[config.mk]
export PLATFORM = asap7
export DESIGN_NAME = latch_bank_arbiter
export DESIGN_NICKNAME = d
export VERILOG_FILES = /design/src/rtl/latch_bank_arbiter_pkg.sv /design/src/rtl/latch_bank_arbiter_word.sv /design/src/rtl/latch_bank_arbiter.sv
export SDC_FILE = /design/constraint.sdc
export NUM_CORES = 1
export LEC_CHECK = 0
export ABC_AREA = 1
export BUFFER_PORTS_ARGS = -buffer_cell BUFx2_ASAP7_75t_R
export CORE_MARGIN = 1.5
export CORE_UTILIZATION = 59
export CORNER = BC
export CTS_BUF_LIST = BUFx2_ASAP7_75t_R
export CTS_CLUSTER_DIAMETER = 50
export DETAILED_ROUTE_END_ITERATION = 10
export GPL_TIMING_DRIVEN = 0
export HOLD_SLACK_MARGIN = 15.0
export PLACE_DENSITY = 0.95
export SETUP_SLACK_MARGIN = 5.0
export SLEW_MARGIN = 20
export SYNTH_ARGS = -nofsm -noshare
export SYNTH_HDL_FRONTEND = slang
export SYNTH_SLANG_ARGS = --single-unit
[constraint.sdc]
# times in ps, capacitances in fF
create_clock -name clk -period 350 [get_ports clk]
set_input_delay 35 -clock clk [delete_from_list [all_inputs] [get_ports clk]]
set_output_delay 35 -clock clk [all_outputs]
set_load 0.5 [all_outputs]
[src/rtl/latch_bank_arbiter_pkg.sv]
// ----------------------------------------------------------------------------
// latch_bank_arbiter_pkg
//   Shared definitions for the latch bank arbiter: the write-sequencer state
//   encoding and the default geometry constants.
// ----------------------------------------------------------------------------
package latch_bank_arbiter_pkg;

    typedef enum logic [2:0] {
        ST_IDLE  = 3'd0,
        ST_SETUP = 3'd1,
        ST_GATE  = 3'd2,
        ST_HOLD  = 3'd3,
        ST_ACK   = 3'd4
    } state_e;

    localparam int unsigned DEF_NREQ        = 4;
    localparam int unsigned DEF_WIDTH       = 8;
    localparam int unsigned DEF_GATE_CYCLES = 1;

endpackage

[src/rtl/latch_bank_arbiter_word.sv]
// ----------------------------------------------------------------------------
// latch_word
//   WIDTH-bit level-sensitive storage word. Each bit is a gated D latch:
//   NOT/AND gates form the gated set/clear terms and the storage element is
//   transparent while en is high. There is no reset; contents persist.
//
//   d  : data in
//   en : gate, transparent while high
//   q  : latch outputs
// ----------------------------------------------------------------------------
module latch_word
    import latch_bank_arbiter_pkg::*;
#(
    parameter int unsigned WIDTH = DEF_WIDTH
) (
    input  logic [WIDTH-1:0] d,
    input  logic             en,
    output logic [WIDTH-1:0] q
);

    for (genvar i = 0; i < WIDTH; i++) begin : g_bit
        logic w_dn;
        logic w_set;
        logic w_clr;
        logic r_bit;

        not u_inv (w_dn, d[i]);
        and u_set (w_set, d[i], en);
        and u_clr (w_clr, w_dn, en);

        always_latch begin
            if (w_set) begin
                r_bit <= 1'b1;
            end else if (w_clr) begin
                r_bit <= 1'b0;
            end
        end

        assign q[i] = r_bit;
    end

endmodule

[src/rtl/latch_bank_arbiter.sv]
// ----------------------------------------------------------------------------
// latch_bank_arbiter
//   Round-robin arbiter and write sequencer for one shared latch word.
//   A granted write runs SETUP -> GATE (GATE_CYCLES) -> HOLD -> ACK so the
//   latch data is never changed while the gate is open.
//
//   clk      : clock, rising edge
//   rst_n    : asynchronous active-low reset
//   req      : level request per requester, held until ack
//   wdata    : requester i data in [i*WIDTH +: WIDTH]
//   ack      : one-hot one-cycle completion pulse
//   busy     : high in every state except IDLE
//   gnt_id   : index of current/last granted requester
//   latch_d  : data driven to the latch word
//   latch_en : latch gate
//   rdata    : latch word outputs
// ----------------------------------------------------------------------------
module latch_bank_arbiter
    import latch_bank_arbiter_pkg::*;
#(
    parameter int unsigned NREQ        = DEF_NREQ,
    parameter int unsigned WIDTH       = DEF_WIDTH,
    parameter int unsigned GATE_CYCLES = DEF_GATE_CYCLES
) (
    input  logic                      clk,
    input  logic                      rst_n,
    input  logic [NREQ-1:0]           req,
    input  logic [NREQ*WIDTH-1:0]     wdata,
    output logic [NREQ-1:0]           ack,
    output logic                      busy,
    output logic [$clog2(NREQ)-1:0]   gnt_id,
    output logic [WIDTH-1:0]          latch_d,
    output logic                      latch_en,
    output logic [WIDTH-1:0]          rdata
);

    localparam int unsigned IW  = $clog2(NREQ);
    localparam logic [3:0]  GC4 = 4'(GATE_CYCLES);

    state_e           r_state;
    state_e           w_state_nxt;
    logic [3:0]       r_cnt;
    logic [3:0]       w_cnt_nxt;
    logic [IW-1:0]    r_last;
    logic [IW-1:0]    w_last_nxt;
    logic [IW-1:0]    r_gnt_id;
    logic [IW-1:0]    w_gnt_nxt;
    logic [WIDTH-1:0] r_latch_d;
    logic [WIDTH-1:0] w_latch_d_nxt;
    logic             r_latch_en;
    logic             r_busy;
    logic [NREQ-1:0]  r_ack;
    logic [NREQ-1:0]  w_ack_nxt;

    logic             w_hi_found;
    logic             w_lo_found;
    logic [IW-1:0]    w_hi;
    logic [IW-1:0]    w_lo;
    logic [IW-1:0]    w_sel;
    logic [WIDTH-1:0] w_sel_data;

    // Rotating priority: first requester above last wins, otherwise wrap to
    // the lowest requester (which may be last itself).
    always_comb begin
        w_hi_found = 1'b0;
        w_lo_found = 1'b0;
        w_hi       = '0;
        w_lo       = '0;
        w_sel_data = '0;
        for (int unsigned j = 0; j < NREQ; j++) begin
            if (req[j] && (IW'(j) > r_last) && !w_hi_found) begin
                w_hi_found = 1'b1;
                w_hi       = IW'(j);
            end
            if (req[j] && !w_lo_found) begin
                w_lo_found = 1'b1;
                w_lo       = IW'(j);
            end
        end
        w_sel = w_hi_found ? w_hi : w_lo;
        for (int unsigned j = 0; j < NREQ; j++) begin
            if (IW'(j) == w_sel) begin
                w_sel_data = wdata[j*WIDTH +: WIDTH];
            end
        end
    end

    always_comb begin
        w_state_nxt   = r_state;
        w_cnt_nxt     = r_cnt;
        w_gnt_nxt     = r_gnt_id;
        w_latch_d_nxt = r_latch_d;
        w_last_nxt    = r_last;
        w_ack_nxt     = '0;
        unique case (r_state)
            ST_IDLE: begin
                if (|req) begin
                    w_state_nxt   = ST_SETUP;
                    w_gnt_nxt     = w_sel;
                    w_latch_d_nxt = w_sel_data;
                end
            end
            ST_SETUP: begin
                w_state_nxt = ST_GATE;
                w_cnt_nxt   = 4'd1;
            end
            ST_GATE: begin
                if (r_cnt == GC4) begin
                    w_state_nxt = ST_HOLD;
                end else begin
                    w_cnt_nxt = r_cnt + 4'd1;
                end
            end
            ST_HOLD: begin
                w_state_nxt = ST_ACK;
            end
            ST_ACK: begin
                w_state_nxt = ST_IDLE;
                w_last_nxt  = r_gnt_id;
            end
            default: begin
                w_state_nxt = ST_IDLE;
            end
        endcase
        for (int unsigned j = 0; j < NREQ; j++) begin
            w_ack_nxt[j] = (w_state_nxt == ST_ACK) && (IW'(j) == w_gnt_nxt);
        end
    end

    // Outputs are registered from the next state so they line up with it.
    always_ff @(posedge clk or negedge rst_n) begin
        if (!rst_n) begin
            r_state    <= ST_IDLE;
            r_cnt      <= '0;
            r_last     <= IW'(NREQ - 1);
            r_gnt_id   <= '0;
            r_latch_d  <= '0;
            r_latch_en <= 1'b0;
            r_busy     <= 1'b0;
            r_ack      <= '0;
        end else begin
            r_state    <= w_state_nxt;
            r_cnt      <= w_cnt_nxt;
            r_last     <= w_last_nxt;
            r_gnt_id   <= w_gnt_nxt;
            r_latch_d  <= w_latch_d_nxt;
            r_latch_en <= (w_state_nxt == ST_GATE);
            r_busy     <= (w_state_nxt != ST_IDLE);
            r_ack      <= w_ack_nxt;
        end
    end

    latch_word #(
        .WIDTH(WIDTH)
    ) u_word (
        .d  (r_latch_d),
        .en (r_latch_en),
        .q  (rdata)
    );

    assign ack      = r_ack;
    assign busy     = r_busy;
    assign gnt_id   = r_gnt_id;
    assign latch_d  = r_latch_d;
    assign latch_en = r_latch_en;

endmodule

# [Word-level counts from Yosys, hierarchy flattened]
# Cells that the tools add are included.
[totals] regBits=25 latchBits=8 mem_bits_rw=0 romBits=0 in_bits=38 n_memories=0
[op_classes] n_addsub=1 multipliers=0 div=0 magnitude_cmp=3 eq_ne=14 shift=0 muxes=56 bitwise_logic=24 n_reduce_logical=25
[ops] cell="1-bit two-way mux" count=40
[ops] cell="8-bit two-way mux" count=4
[ops] cell="1-bit AND" count=16
[ops] cell="2-bit two-way mux" count=7
[ops] cell="1-bit logical AND" count=12
[ops] cell="3-bit case mux with 4 select lines" count=1
[ops] cell="3-bit by 2-bit == test with 1-bit output (second input constant)" count=3
[ops] cell="2-bit == test (first input constant)" count=4
[ops] cell="1-bit inverter" count=8
[ops] cell="4-bit case mux with 2 select lines" count=1
[ops] cell="3-bit == test (second input constant)" count=2
[ops] cell="3-bit two-way mux" count=2
[ops] cell="1-bit zero test" count=5
[ops] cell="4-bit by 1-bit adder with 4-bit output (second input constant)" count=1
[ops] cell="1-bit by 2-bit == test with 1-bit output (first input constant)" count=2
[ops] cell="4-bit by 1-bit == test with 1-bit output (second input constant)" count=1
[ops] cell="2-bit greater-than comparator (first input constant)" count=2
[ops] cell="2-bit zero test" count=2
[ops] cell="4-bit two-way mux" count=1
[ops] cell="2-bit AND reduction" count=2
[ops] cell="4-bit OR reduction" count=1
[ops] cell="3-bit by 1-bit == test with 1-bit output (second input constant)" count=1
[ops] cell="3-bit zero test" count=1
[ops] cell="3-bit nonzero test" count=1
[ops] cell="other kinds (3)" count=3

# [Depth between registers and ports, before layout]
# Gate-level depths: netlist (run 1).
[logic_depth] depth_word=16 ltp_mapped=10

# [Modules after synthesis]
# From an unflattened synthesis (run 1), not the netlist that was laid out.
[hier_totals] hier_cells=230 hier_area_um2=29.422
[by_module_without_submodules] mod="latch_bank_arbiter" instances=1 cells_each=206 area_each_um2=26.390 seq_area_each_um2=9.477
[by_module_without_submodules] mod="latch_word" instances=1 cells_each=24 area_each_um2=3.033 seq_area_each_um2=0.000

==> reports/qor.log, run 1 <==
INFO  finish         fin_nets=358
INFO  sta            tightestPinTransition=100.5ps
INFO  finish         synthToLayoutAreaGrowth=25.31%
INFO  drt            antenna_left=0
INFO  drt            drcViolationCount=0
INFO  floorplanning  floorplan.io_pins=62
INFO  worst_setup_path worst_setup_path_end_kind=register
INFO  floorplanning  die_width=10.04um
INFO  placed_design  routabilityCongestion=0.4989
INFO  drt            wl_per_cell=1.585um
INFO  yosys          yosysWarnings=1
INFO  worst_setup_path critPathLaunchType=register
INFO  placed_design  dpl_hpwl=492.2um
INFO  worst_setup_path r2r-start=r_last[1]
INFO  worst_setup_path r2r_cells=9
INFO  floorplanning  placeableCoreArea=47.39um2
INFO  clocking       cts_root_buffer=BUFx2_ASAP7_75t_R
INFO  worst_hold_path worstHoldEndpoint=latch_d[4]
INFO  finish         multiInputGateArea=14.13um2
INFO  placed_design  placed_cells_incl_taps=363
INFO  worst_hold_path holdPathStages=4
INFO  sta            layout_worst_path_cycle_share=60.08%
INFO  finish         layout.filler_cells=251
INFO  sta            unrepaired_setup_endpoints_after_global_routing=no
INFO  grt            vias_in_the_first_global_route=2041
INFO  floorplanning  floorplan_die_height=10.04um
INFO  worst_setup_path worstReg2RegEnd=latch_d[6]
INFO  worst_setup_path worst_setup_path_startpoint=r_last[1]
INFO  yosys          synth_area=29.26um2
INFO  clocking       cts_resized=0
INFO  finish         layout.area.seq=11.23um2
INFO  grt            gr-usage-all-layers=7.268%
INFO  yosys          syn_area_per_cell=0.1283um2
INFO  floorplanning  initial_utilization=61.75%
INFO  worst_setup_path worst-path-max-fanout=10
INFO  worst_setup_path crit_path_most_repeated_cell=AOI21x1_ASAP7_75t_R
INFO  worst_setup_path path_class=reg2reg
INFO  worst_setup_path critical-path-max-stage-delay=63ps
INFO  status         outcome=finished clean
INFO  sta            achievable-frequency=4756MHz
INFO  worst_setup_path r2r_setup_slack=140ps
INFO  sta            finalHoldViolations=0
INFO  sta            untimed_endpoints=16
INFO  sta            count_of_unclocked_register_or_latch_pins=8
INFO  yosys          yosysUniqueCellTypes=27
INFO  worst_setup_path worst_path_max_delay_cell=DFFASRHQNx1_ASAP7_75t_R
INFO  grt            grt_start_max_net_pins=26
INFO  sta            timing_max_transition_violations_final=0
INFO  worst_setup_path crit_family=flip-flops
INFO  floorplanning  design.die.area=100.8um2
INFO  drt            drt_pass1_iterations=3
INFO  sta            finalSetupTns=0ps
INFO  clocking       tritoncts=done
INFO  worst_setup_path cp.required=376ps
INFO  run            drv.max_cap_violation_count=0
INFO  drt            route.vias.total=2114
INFO  grt            grt_first_pass_wirelength=928um
INFO  worst_setup_path cells_traversed_along_the_worst_timing_path=AND2x4 > INVx3 > NAND2x2 > AOI21x1 > BUFx6f > NAND3x1 > NAND2x1 > NOR2x1 > AOI21x1
INFO  clocking       ctsHtreeMaxLevel=1
INFO  floorplanning  num_rows=25
INFO  worst_hold_path holdCritStartpoint=wdata[28]
INFO  worst_setup_path critical_path.n_buffers_inverters=2
INFO  worst_setup_path cp_data_arrival_time=236ps
INFO  placed_design  buffer_ports.inserted=61
INFO  finish         antenna_cells=0
INFO  drt            finalWirelength=585um
INFO  sta            fin_skew=4.433ps
INFO  clocking       cts_buffer_depth=2
INFO  clocking       tritoncts.num_buffers=3
INFO  yosys          postSynthRegisterBits=33
INFO  sta            setup_violations=0
INFO  grt            grt_overflow=0
INFO  drt            avgViaCountPerCell=5.729
INFO  power_and_ir_drop power.ir.vdd_worst=5.054mV
INFO  power_and_ir_drop cellLeakagePower=18.69nW
INFO  finish         drive_gt1_share=37.62%
INFO  yosys          post_synth_inst_count=228
INFO  clocking       cts.clk_slew.worst_paths=35ps
INFO  power_and_ir_drop power.density_cell_area=21450nW/um2
INFO  worst_hold_path worstHoldPathType=in2reg
INFO  clocking       clk-insertion-delay-late=39ps
INFO  sta            final.min_clock_period=210.3ps
INFO  finish         final-instance-count-excl-fill=369
INFO  sta            slew_headroom=68.61%
INFO  drt            detailedRoute.firstIterationViolations=26
-- repair_timing --
item,CTS,global route
setup buffers,0,0
hold buffers,1,1
endpoints found under the hold margin,23,3
endpoints found under the setup margin,0,0
-- area by class of cell --
class	instances	share of cell area, %
inverter	49	6.083
tie	25	2.982
timing repair buffer	63	12.52
multi-input combinational	128	38.53
sequential	33	30.62
tap	50	3.976
clock buffer	3	0.5964
buffer	17	4.453
clock inverter	1	0.2386
-- placed cells by master, fill, tap and decap left out --
master / n
AND2x2_ASAP7_75t_R: 10
AND2x4_ASAP7_75t_R: 3
AND3x1_ASAP7_75t_R: 12
AND3x2_ASAP7_75t_R: 3
AND3x4_ASAP7_75t_R: 1
AO21x1_ASAP7_75t_R: 4
AOI21x1_ASAP7_75t_R: 15
BUFx2_ASAP7_75t_R: 76
BUFx3_ASAP7_75t_R: 2
BUFx6f_ASAP7_75t_R: 5
DFFASRHQNx1_ASAP7_75t_R: 25
DHLx1_ASAP7_75t_R: 8
INVx1_ASAP7_75t_R: 44
INVx2_ASAP7_75t_R: 4
INVx3_ASAP7_75t_R: 1
INVx4_ASAP7_75t_R: 1
NAND2x1_ASAP7_75t_R: 14
NAND2x2_ASAP7_75t_R: 2
NAND3x1_ASAP7_75t_R: 12
NOR2x1_ASAP7_75t_R: 22
NOR2x2_ASAP7_75t_R: 1
NOR3x1_ASAP7_75t_R: 6
OA21x2_ASAP7_75t_R: 9
OAI21x1_ASAP7_75t_R: 9
OAI22x1_ASAP7_75t_R: 2
OR4x1_ASAP7_75t_R: 1
TIEHIx1_ASAP7_75t_R: 25
XOR2x2_ASAP7_75t_R: 2
-- worst register-to-register path, stage delays in order, from the launching register on --
cell,delay (ps)
DFFASRHQNx1_ASAP7_75t_R,63
AND2x4_ASAP7_75t_R,26
INVx3_ASAP7_75t_R,8
NAND2x2_ASAP7_75t_R,7
AOI21x1_ASAP7_75t_R,25
BUFx6f_ASAP7_75t_R,25
NAND3x1_ASAP7_75t_R,11
NAND2x1_ASAP7_75t_R,12
NOR2x1_ASAP7_75t_R,10
AOI21x1_ASAP7_75t_R,10
-- through the flow --
step / hold WS (ps) / utilization (%) / total power [mW] / area, um2 / worst slack, ps
floorplan: 9.208 / - / 0.6495 / 30.31 / 158.4
global placement: 42.11 / 76.43 / 0.7294 / 36.22 / 149.0
detailed placement: 43.00 / 76.43 / 0.7399 / 36.22 / 147.8
CTS: 15.85 / 77.23 / 0.7881 / 36.60 / 141.0
global route: 15.51 / 77.38 / 0.8170 / 36.67 / 133.5
finish: 16.73 / 77.38 / 0.7865 / 36.67 / 139.7
-- synth_stat cells, drive strengths merged --
library cell  instances  area share, %
NOR2                 23            7.1
NAND3                12            6.6
NOR3                  6            3.3
AND2                 13            4.5
AO21                  4            1.2
INV                  49            7.6
NAND2                16            5.2
OA21                  9            3.1
XOR2                  2            1.1
OAI22                 2            1.0
AND3                 16            5.3
OR4                   1           0.35
AOI21                15            6.0
OAI21                 9            3.6
BUF                  17            5.6
DHL                   8            6.0
TIEHI                 1           0.15
DFFASRHQN            25             32
-- per-layer routing --
layer,track usage [%],up-vias,wire length (um)
M6,0,0,0
M3,15.31,139,289
M5,3.652,0,44
M1,-,850,-
M2,14.32,1083,200
M7,0,-,0
M4,1.987,42,51
-- how the worst max path moves through the flow --
stage	to	slack, ps	cells after the start
after CTS	latch_d[6]	141	8
after detailed placement	latch_d[6]	148	8
after global placement	latch_d[6]	149	8
after global routing	latch_d[6]	133	9
after floorplan	latch_d[2]	158	8
final	latch_d[6]	140	9
-- registers in the layout, summed over array words and instances, names as in the netlist --
signal,flops
latch_d,8
u_word.g_bit.r_bit,8
ack,4
r_cnt,4
r_state,3
gnt_id,2
r_last,2
busy,1
latch_en,1
-- where the power goes --
group	internal (mW)	switching, mW
Sequential	0.184	0.0490
Clock	0.0139	0.0361
Combinational	0.232	0.272
Total	0.430	0.357
-- cell families (layout without fill, tap and decap cells) --
kind of cell,after synthesis,in the layout,synth area share [%]
XOR/XNOR,2,2,1.096
AND/OR/NAND/NOR,87,87,32.29
latches,8,8,5.979
other,1,25,0.1495
buffers and inverters,66,133,13.20
AO/OA/AOI/OAI,39,39,14.90
flip-flops,25,25,32.39
Note: power is estimated with default switching activity, not from simulation.
==> run 2: changes to the inputs <==
Settings changed: ABC_AREA 1 to 0, CORE_UTILIZATION 59 to 50, PLACE_DENSITY 0.95 to 0.89.
Clock period 350 ps to 180 ps, I/O delays scaled along.
==> run 2 against run 1 <==
Effect of this change: the flow now finishes with violations (negative setup slack); via count grew 10%; clock skew rose by 1.3 ps; global-route usage shrank 0.94 points; synthesized cell count decreased by 3.5%; combinational power increased by 120%; fmax up 6.3%; critical endpoint is now latch_d[1]; largest power group unchanged; highest routed layer unchanged.
==> reports/qor.log, run 2 <==
INFO  sta            unrepaired_setup_endpoints_after_global_routing=yes
INFO  finish         layout_common_cells=BUFx2_ASAP7_75t_R (79), OA21x2_ASAP7_75t_R (42), INVx1_ASAP7_75t_R (26)
INFO  finish         stdcell_area=38.29um2 [+4.4%]
INFO  status         failing_checks=negative setup slack
INFO  floorplanning  num_rows=27 [+8.0%]
INFO  floorplanning  initial_utilization=52.56% [-9.2 points]
INFO  sta            finalHoldWorstSlack=18.49ps [+1.759 ps]
INFO  drt            drcViolationCount=0 [unchanged]
INFO  worst_setup_path worst-path-max-fanout=5 [-5]
INFO  drt            detailedRoute.firstIterationViolations=30 [+15%]
INFO  grt            grtUsagem4=1.935% [-0.052 points]
INFO  worst_setup_path worst_setup_path_end_kind=register
INFO  worst_setup_path path_class=reg2reg
INFO  grt            grt_util_m3=12.27% [-3.0 points]
INFO  yosys          synth_top_cells_by_count=OA21x2_ASAP7_75t_R (41), INVx1_ASAP7_75t_R (27), DFFASRHQNx1_ASAP7_75t_R (25)
INFO  yosys          synthMostInstantiatedCell=OA21x2_ASAP7_75t_R
INFO  sta            tightestPinTransition=77.68ps [-22.77 ps]
INFO  finish         synthToLayoutAreaGrowth=31.23%
INFO  power_and_ir_drop cellLeakagePower=20.20nW [+8.1%]
INFO  drt            finalWirelength=594um [+1.5%]
INFO  clocking       tritoncts=done
INFO  finish         antenna_cells=0 [unchanged]
INFO  floorplanning  die_width=10.64um [+5.9%]
INFO  yosys          syn_area_per_cell=0.1326um2 [+3.3%]
INFO  sta            timing_max_transition_violations_final=0 [unchanged]
INFO  sta            fin_skew=5.744ps [+1.311 ps]
INFO  grt            grt_start_max_net_pins=26 [unchanged]
INFO  clocking       cts_root_buffer=BUFx2_ASAP7_75t_R
INFO  floorplanning  floorplan_die_height=10.64um [+5.9%]
INFO  sta            layout_worst_path_cycle_share=109.9% [+50 points]
INFO  floorplanning  design.die.area=113.2um2 [+12%]
INFO  yosys          post_synth_inst_count=220 [-3.5%]
INFO  grt            vias_in_the_first_global_route=2139 [+4.8%]
INFO  placed_design  placed_cells_incl_taps=358 [-1.4%]
INFO  placed_design  dpl_hpwl=479.5um [-2.6%]
INFO  sta            final_critical_path_setup_slack=-17.79ps [-157.5 ps]
INFO  drt            antenna_left=0 [unchanged]
INFO  yosys          synthDominantAreaCellType=DFFASRHQNx1_ASAP7_75t_R
INFO  power_and_ir_drop power.ir.vdd_worst=10.66mV [+110%]
INFO  floorplanning  placeableCoreArea=55.51um2 [+17%]
INFO  yosys          postSynth.topFlopCell=DFFASRHQNx1_ASAP7_75t_R
INFO  finish         final-instance-count-excl-fill=377 [+2.2%]
INFO  clocking       cts.clk_slew.worst_paths=34ps [about the same]
INFO  finish         final_util=68.98% [-8.4 points]
INFO  grt            grt_overflow=0 [unchanged]
INFO  drt            route.vias.total=2331 [+10%]
INFO  grt            busiest_layer=M2
INFO  placed_design  place_worst_setup_slack=-19.22ps [-167.0 ps]
INFO  sta            setup_violations=12 [+12]
INFO  worst_setup_path cp_data_arrival_time=221ps [-15 ps]
INFO  sta            finalSetupTns=-175.7ps [-175.7 ps]
INFO  yosys          ys_async_sr_fraction=75.76% [unchanged]
INFO  finish         drive_gt1_share=50.77% [+13 points]
INFO  yosys          synth_area=29.18um2 [-0.30%]
INFO  finish         fin_nets=362 [+1.1%]
INFO  sta            final.min_clock_period=197.8ps [-12.47 ps]
INFO  drt            wl_per_cell=1.576um [-0.62%]
INFO  yosys          synthTopCellsByArea=DFFASRHQNx1_ASAP7_75t_R (32%), OA21x2_ASAP7_75t_R (14%), AND3x1_ASAP7_75t_R (6.9%)
INFO  clocking       cts_buffer_depth=2 [unchanged]
INFO  grt            gr-usage-all-layers=6.325% [-0.94 points]
INFO  grt            grt_first_pass_wirelength=950um [+2.4%]
INFO  grt            grt_use_m2=13.31% [-1.0 points]
INFO  sta            achievable-frequency=5056MHz [+6.3%]
INFO  power_and_ir_drop fin_total_pwr=1.630mW [+110%]
INFO  floorplanning  floorplan.io_pins=62 [unchanged]
INFO  clocking       clk-insertion-delay-late=38ps [about the same]
INFO  drt            drt_pass1_iterations=2 [-1]
INFO  run            drv.max_cap_violation_count=0 [unchanged]
INFO  sta            untimed_endpoints=16 [unchanged]
INFO  yosys          postSynthRegisterBits=33 [unchanged]
INFO  finish         final_common_cell=BUFx2_ASAP7_75t_R
INFO  finish         layout.filler_cells=279 [+11%]
INFO  worst_setup_path cp.required=203ps [-172 ps]
INFO  worst_setup_path critPathLaunchType=register
INFO  clocking       tritoncts.num_buffers=3 [unchanged]
INFO  yosys          yosysWarnings=1 [unchanged]
INFO  yosys          yosysUniqueCellTypes=29 [+7.4%]
INFO  placed_design  total_placed_instance_area=36.23um2 [about the same]
INFO  status         outcome=finished with violations
INFO  power_and_ir_drop power.density_cell_area=42580nW/um2 [+99%]
INFO  yosys          synth_top_area_share=32.48% [+0.097 points]
INFO  worst_hold_path worstHoldPathType=in2reg
INFO  sta            slew_headroom=75.72% [+7.1 points]
INFO  sta            count_of_unclocked_register_or_latch_pins=8 [unchanged]
INFO  sta            finalHoldViolations=0 [unchanged]
INFO  clocking       ctsHtreeMaxLevel=1 [unchanged]
INFO  placed_design  routabilityCongestion=0.5322 [+6.7%]
INFO  placed_design  buffer_ports.inserted=60 [-1.6%]
INFO  drt            avgViaCountPerCell=6.183 [+7.9%]
==> run 2: cell types whose count changed after synthesis, moves of 4 or more <==
cell                 delta
INVx2_ASAP7_75t_R       -4
NAND2x1_ASAP7_75t_R     -9
AOI21x1_ASAP7_75t_R    -12
AO21x1_ASAP7_75t_R      +8
INVx1_ASAP7_75t_R      -17
NOR3x1_ASAP7_75t_R      -6
OR3x1_ASAP7_75t_R       +4
AND3x1_ASAP7_75t_R     +11
AND2x2_ASAP7_75t_R      -5
OA31x2_ASAP7_75t_R      +8
OA21x2_ASAP7_75t_R     +32
NOR2x1_ASAP7_75t_R     -12
BUFx2_ASAP7_75t_R       +4
NAND3x1_ASAP7_75t_R    -11
==> run 2: final timing paths <==
path / from / endpoint / slack, ps / depth (start not counted)
min in group asynchronous: rst_n / gnt_id[0] / 19 / 4
max: r_last[0] / latch_d[1] / -18 / 8
max in group asynchronous: rst_n / r_last[1] / 123 / 4
min: wdata[18] / latch_d[2] / 18 / 4
max reg2reg: r_last[0] / latch_d[1] / -18 / 8
min reg2reg: r_cnt[3] / r_cnt[3] / 41 / 1
==> run 2: cell type report <==
class	count	area (um2)	share of cell area (%)
sequential	33	11.23	29.32
inverter	27	1.196	3.123
tap	54	1.575	4.113
timing repair buffer	75	5.992	15.65
buffer	23	2.406	6.283
tie	25	1.094	2.856
clock buffer	3	0.2187	0.5712
clock inverter	1	0.08748	0.2285
multi-input combinational	136	14.49	37.85
==> run 2: logic make-up (layout without fill, tap and decap cells) <==
| kind of cell | after synthesis | in the layout | share of synthesized area (%) |
|---|---|---|---|
| other cells | 1 | 25 | 0.1499 |
| buf+inv | 51 | 129 | 12.04 |
| simple gates | 57 | 57 | 18.09 |
| latches | 8 | 8 | 5.997 |
| compound gates | 78 | 79 | 31.23 |
| flops | 25 | 25 | 32.48 |
==> run 2: layer usage <==
metal	wire length [um]	vias up
M1	-	929
M2	205	1220
M3	271	144
M4	63	38
M5	54	0
M6	0	0
M7	0	-
==> run 2: what timing repair did <==
action / CTS / global route
setup endpoints to repair: 14 / 16
pin swaps: 15 / 6
setup buffers: 7 / 3
gates cloned: 3 / 0
gates resized for setup: 7 / 2
endpoints found under the hold margin: 25 / 0
hold buffers: 3 / 0
==> run 2: critical path: stages, from the launching register on <==
cell and delay [ps]:
DFFASRHQNx1_ASAP7_75t_R 57, BUFx6f_ASAP7_75t_R 20, NAND2x2_ASAP7_75t_R 7, OA211x2_ASAP7_75t_R 21, BUFx6f_ASAP7_75t_R 15, BUFx12f_ASAP7_75t_R 13, OA21x2_ASAP7_75t_R 14, OA21x2_ASAP7_75t_R 16
OA31x2_ASAP7_75t_R 19
==> run 2: power breakdown <==
group | internal, mW | switching, mW
sequential | 0.347 | 0.0778
combinational | 0.619 | 0.495
clock | 0.0267 | 0.0655
total | 0.992 | 0.638
==> run 3: changes to the inputs <==
Settings changed: CORE_UTILIZATION 50 to 59, PLACE_DENSITY 0.89 to 0.95, SKIP_LAST_GASP from default to 1, SLEW_MARGIN 20 to default.
Clock period 180 ps to 230 ps, I/O delays scaled along.
==> run 3 against run 2 <==
Effect of this change: the run now ends clean; global-route usage grew 0.73 points; die area shrank 11%; utilization grew 8.8 points; critical path type unchanged.
==> reports/qor.log, run 3 (synthesized netlist as in run 2, its figures left out) <==
INFO  status         outcome=finished clean
INFO  worst_setup_path cells_traversed_along_the_worst_timing_path=NAND3x1 > OA21x2 > BUFx3 > AND3x1 > OA21x2 > OA31x2
INFO  floorplanning  num_rows=25 [-7.4%]
INFO  clocking       cts_root_buffer=BUFx2_ASAP7_75t_R
INFO  finish         multiInputGateArea=14.39um2 [-0.70%]
INFO  sta            slew_headroom=74.40% [-1.3 points]
INFO  worst_setup_path worst_setup_path_end_kind=register
INFO  clocking       cts.repair_timing.setup_buffer_count=0 [-7]
INFO  sta            count_of_unclocked_register_or_latch_pins=8 [unchanged]
INFO  clocking       tritoncts=done
INFO  worst_setup_path worst_path_max_delay_cell=DFFASRHQNx1_ASAP7_75t_R
INFO  grt            grt_start_max_net_pins=26 [unchanged]
INFO  drt            drcViolationCount=0 [unchanged]
INFO  floorplanning  floorplan_die_height=10.03um [-5.7%]
INFO  worst_setup_path cp_data_arrival_time=234ps [+13 ps]
INFO  power_and_ir_drop power.ir.vdd_worst=6.688mV [-37%]
INFO  worst_setup_path worst-path-max-fanout=10 [+5]
INFO  placed_design  routabilityCongestion=0.5445 [+2.3%]
INFO  sta            setup_violations=0 [-12]
INFO  sta            layout_worst_path_cycle_share=91.38% [-19 points]
INFO  worst_setup_path crit_path_most_repeated_cell=OA21x2_ASAP7_75t_R
INFO  drt            drt_pass1_iterations=3 [+1]
INFO  worst_setup_path r2r-start=r_last[0]
INFO  grt            gr-usage-all-layers=7.057% [+0.73 points]
INFO  clocking       cts.clk_slew.worst_paths=33ps [about the same]
INFO  floorplanning  initial_utilization=62.05% [+9.5 points]
INFO  finish         layout_common_cells=BUFx2_ASAP7_75t_R (80), OA21x2_ASAP7_75t_R (41), INVx1_ASAP7_75t_R (27)
INFO  clocking       cts_buffer_depth=2 [unchanged]
INFO  clocking       cts_resized=0 [-7]
INFO  run            drv.max_cap_violation_count=0 [unchanged]
INFO  floorplanning  design.die.area=100.6um2 [-11%]
INFO  drt            finalWirelength=588um [-1.0%]
INFO  sta            untimed_endpoints=16 [unchanged]
INFO  grt            grt_first_pass_wirelength=933um [-1.8%]
INFO  finish         synthToLayoutAreaGrowth=25.39%
INFO  worst_setup_path critPathLaunchType=register
INFO  sta            tightestPinTransition=81.92ps [+4.234 ps]
INFO  power_and_ir_drop power.density_cell_area=32670nW/um2 [-23%]
INFO  worst_hold_path holdCritStartpoint=wdata[30]
INFO  floorplanning  floorplan.io_pins=62 [unchanged]
INFO  worst_setup_path cp.required=254ps [+51 ps]
INFO  sta            fin_skew=4.733ps [-1.010 ps]
INFO  drt            antenna_left=0 [unchanged]
INFO  placed_design  buffer_ports.inserted=60 [unchanged]
INFO  worst_hold_path worstHoldPathType=in2reg
INFO  power_and_ir_drop fin_total_pwr=1.195mW [-27%]
INFO  placed_design  dpl_hpwl=495.1um [+3.3%]
INFO  finish         fin_nets=350 [-3.3%]
INFO  worst_setup_path path_class=reg2reg
INFO  floorplanning  die_width=10.03um [-5.7%]
INFO  grt            grt_overflow=0 [unchanged]
INFO  sta            timing_max_transition_violations_final=0 [unchanged]
INFO  drt            avgViaCountPerCell=6.330 [+2.4%]
INFO  power_and_ir_drop cellLeakagePower=18.66nW [-7.6%]
INFO  finish         antenna_cells=0 [unchanged]
INFO  finish         drive_gt1_share=48.55% [-2.2 points]
INFO  finish         layout.area.seq=11.23um2 [unchanged]
INFO  sta            final.min_clock_period=210.2ps [+12.38 ps]
INFO  drt            route.vias.total=2285 [-2.0%]
INFO  drt            wl_per_cell=1.629um [+3.4%]
INFO  clocking       ctsHtreeMaxLevel=1 [unchanged]
INFO  finish         final_common_cell=BUFx2_ASAP7_75t_R
INFO  clocking       clk-insertion-delay-late=38ps [about the same]
INFO  sta            unrepaired_setup_endpoints_after_global_routing=no
INFO  finish         layout.filler_cells=248 [-11%]
INFO  worst_setup_path worst_setup_path_startpoint=r_last[0]
INFO  grt            vias_in_the_first_global_route=2118 [-0.98%]
INFO  sta            finalSetupTns=0ps [+175.7 ps]
INFO  sta            finalHoldViolations=0 [unchanged]
INFO  worst_setup_path critical-path-max-stage-delay=65ps [+8 ps]
INFO  clocking       tritoncts.num_buffers=3 [unchanged]
INFO  sta            achievable-frequency=4758MHz [-5.9%]
INFO  drt            detailedRoute.firstIterationViolations=77 [+160%]
INFO  floorplanning  placeableCoreArea=47.02um2 [-15%]
[run 3: cell types whose count changed in the layout (fill, tap and decap cells not counted), sizes merged]
cell / delta
OA21: -1
BUF: -11
[run 3: area by class of cell]
class,instances,share of cell area [%]
buffer,24,6.377
clock buffer,3,0.5978
clock inverter,1,0.2391
inverter,27,3.228
multi-input combinational,135,39.34
sequential,33,30.69
tap,50,3.986
tie,25,2.989
timing repair buffer,63,12.55
[run 3: report_power, final]
part / leakage (nW) / total (mW) / switching (mW) / internal (mW)
clock network: 0.196 / 0.0728 / 0.0518 / 0.0209
logic: 14.7 / 0.783 / 0.363 / 0.420
registers: 3.77 / 0.339 / 0.0680 / 0.271
[run 3: final timing paths]
| kind | end | slack, ps | depth (start not counted) |
|---|---|---|---|
| min in group asynchronous | busy | 26 | 4 |
| worst min-delay path | latch_d[6] | 22 | 4 |
| worst min register to register | r_cnt[3] | 41 | 1 |
| worst max-delay path | latch_d[7] | 20 | 6 |
| worst max register to register | latch_d[7] | 20 | 6 |
| max in group asynchronous | r_last[0] | 165 | 4 |
[run 3: worst max-delay path: cells and delay by family (launching register included)]
| kind | cells | cell delay, ps |
|---|---|---|
| compound gates | 3 | 62 |
| buf+inv | 1 | 22 |
| flops | 1 | 65 |
| simple gates | 2 | 45 |
[run 3: metrics by stage]
step	hold slack (ps)	setup WS (ps)	cell area [um2]	util, %	std cells
finish	21.64	19.82	36.58	77.80	361
global route	20.32	14.98	36.58	77.80	361
CTS	21.69	21.04	36.58	77.80	361
detailed placement	36.65	28.79	36.06	76.68	354
global placement	35.67	30.25	36.06	76.68	354
floorplan	-2.792	38.35	30.22	-	244
[run 3: layer usage]
metal | share of wire [%] | track usage [%] | up-vias | wire [um]
M1 | - | - | 903 | -
M4 | 13 | 2.595 | 44 | 76
M5 | 8.5 | 3.694 | 4 | 50
M6 | 0 | 0 | 0 | 0
M3 | 45 | 13.57 | 169 | 267
M2 | 33 | 14.75 | 1165 | 194
M7 | 0 | 0 | - | 0
[run 3: what timing repair did]
item                       in CTS  in global routing
setup endpoints to repair       0                  0
hold buffers                    3                  0
hold endpoints to repair       25                  0
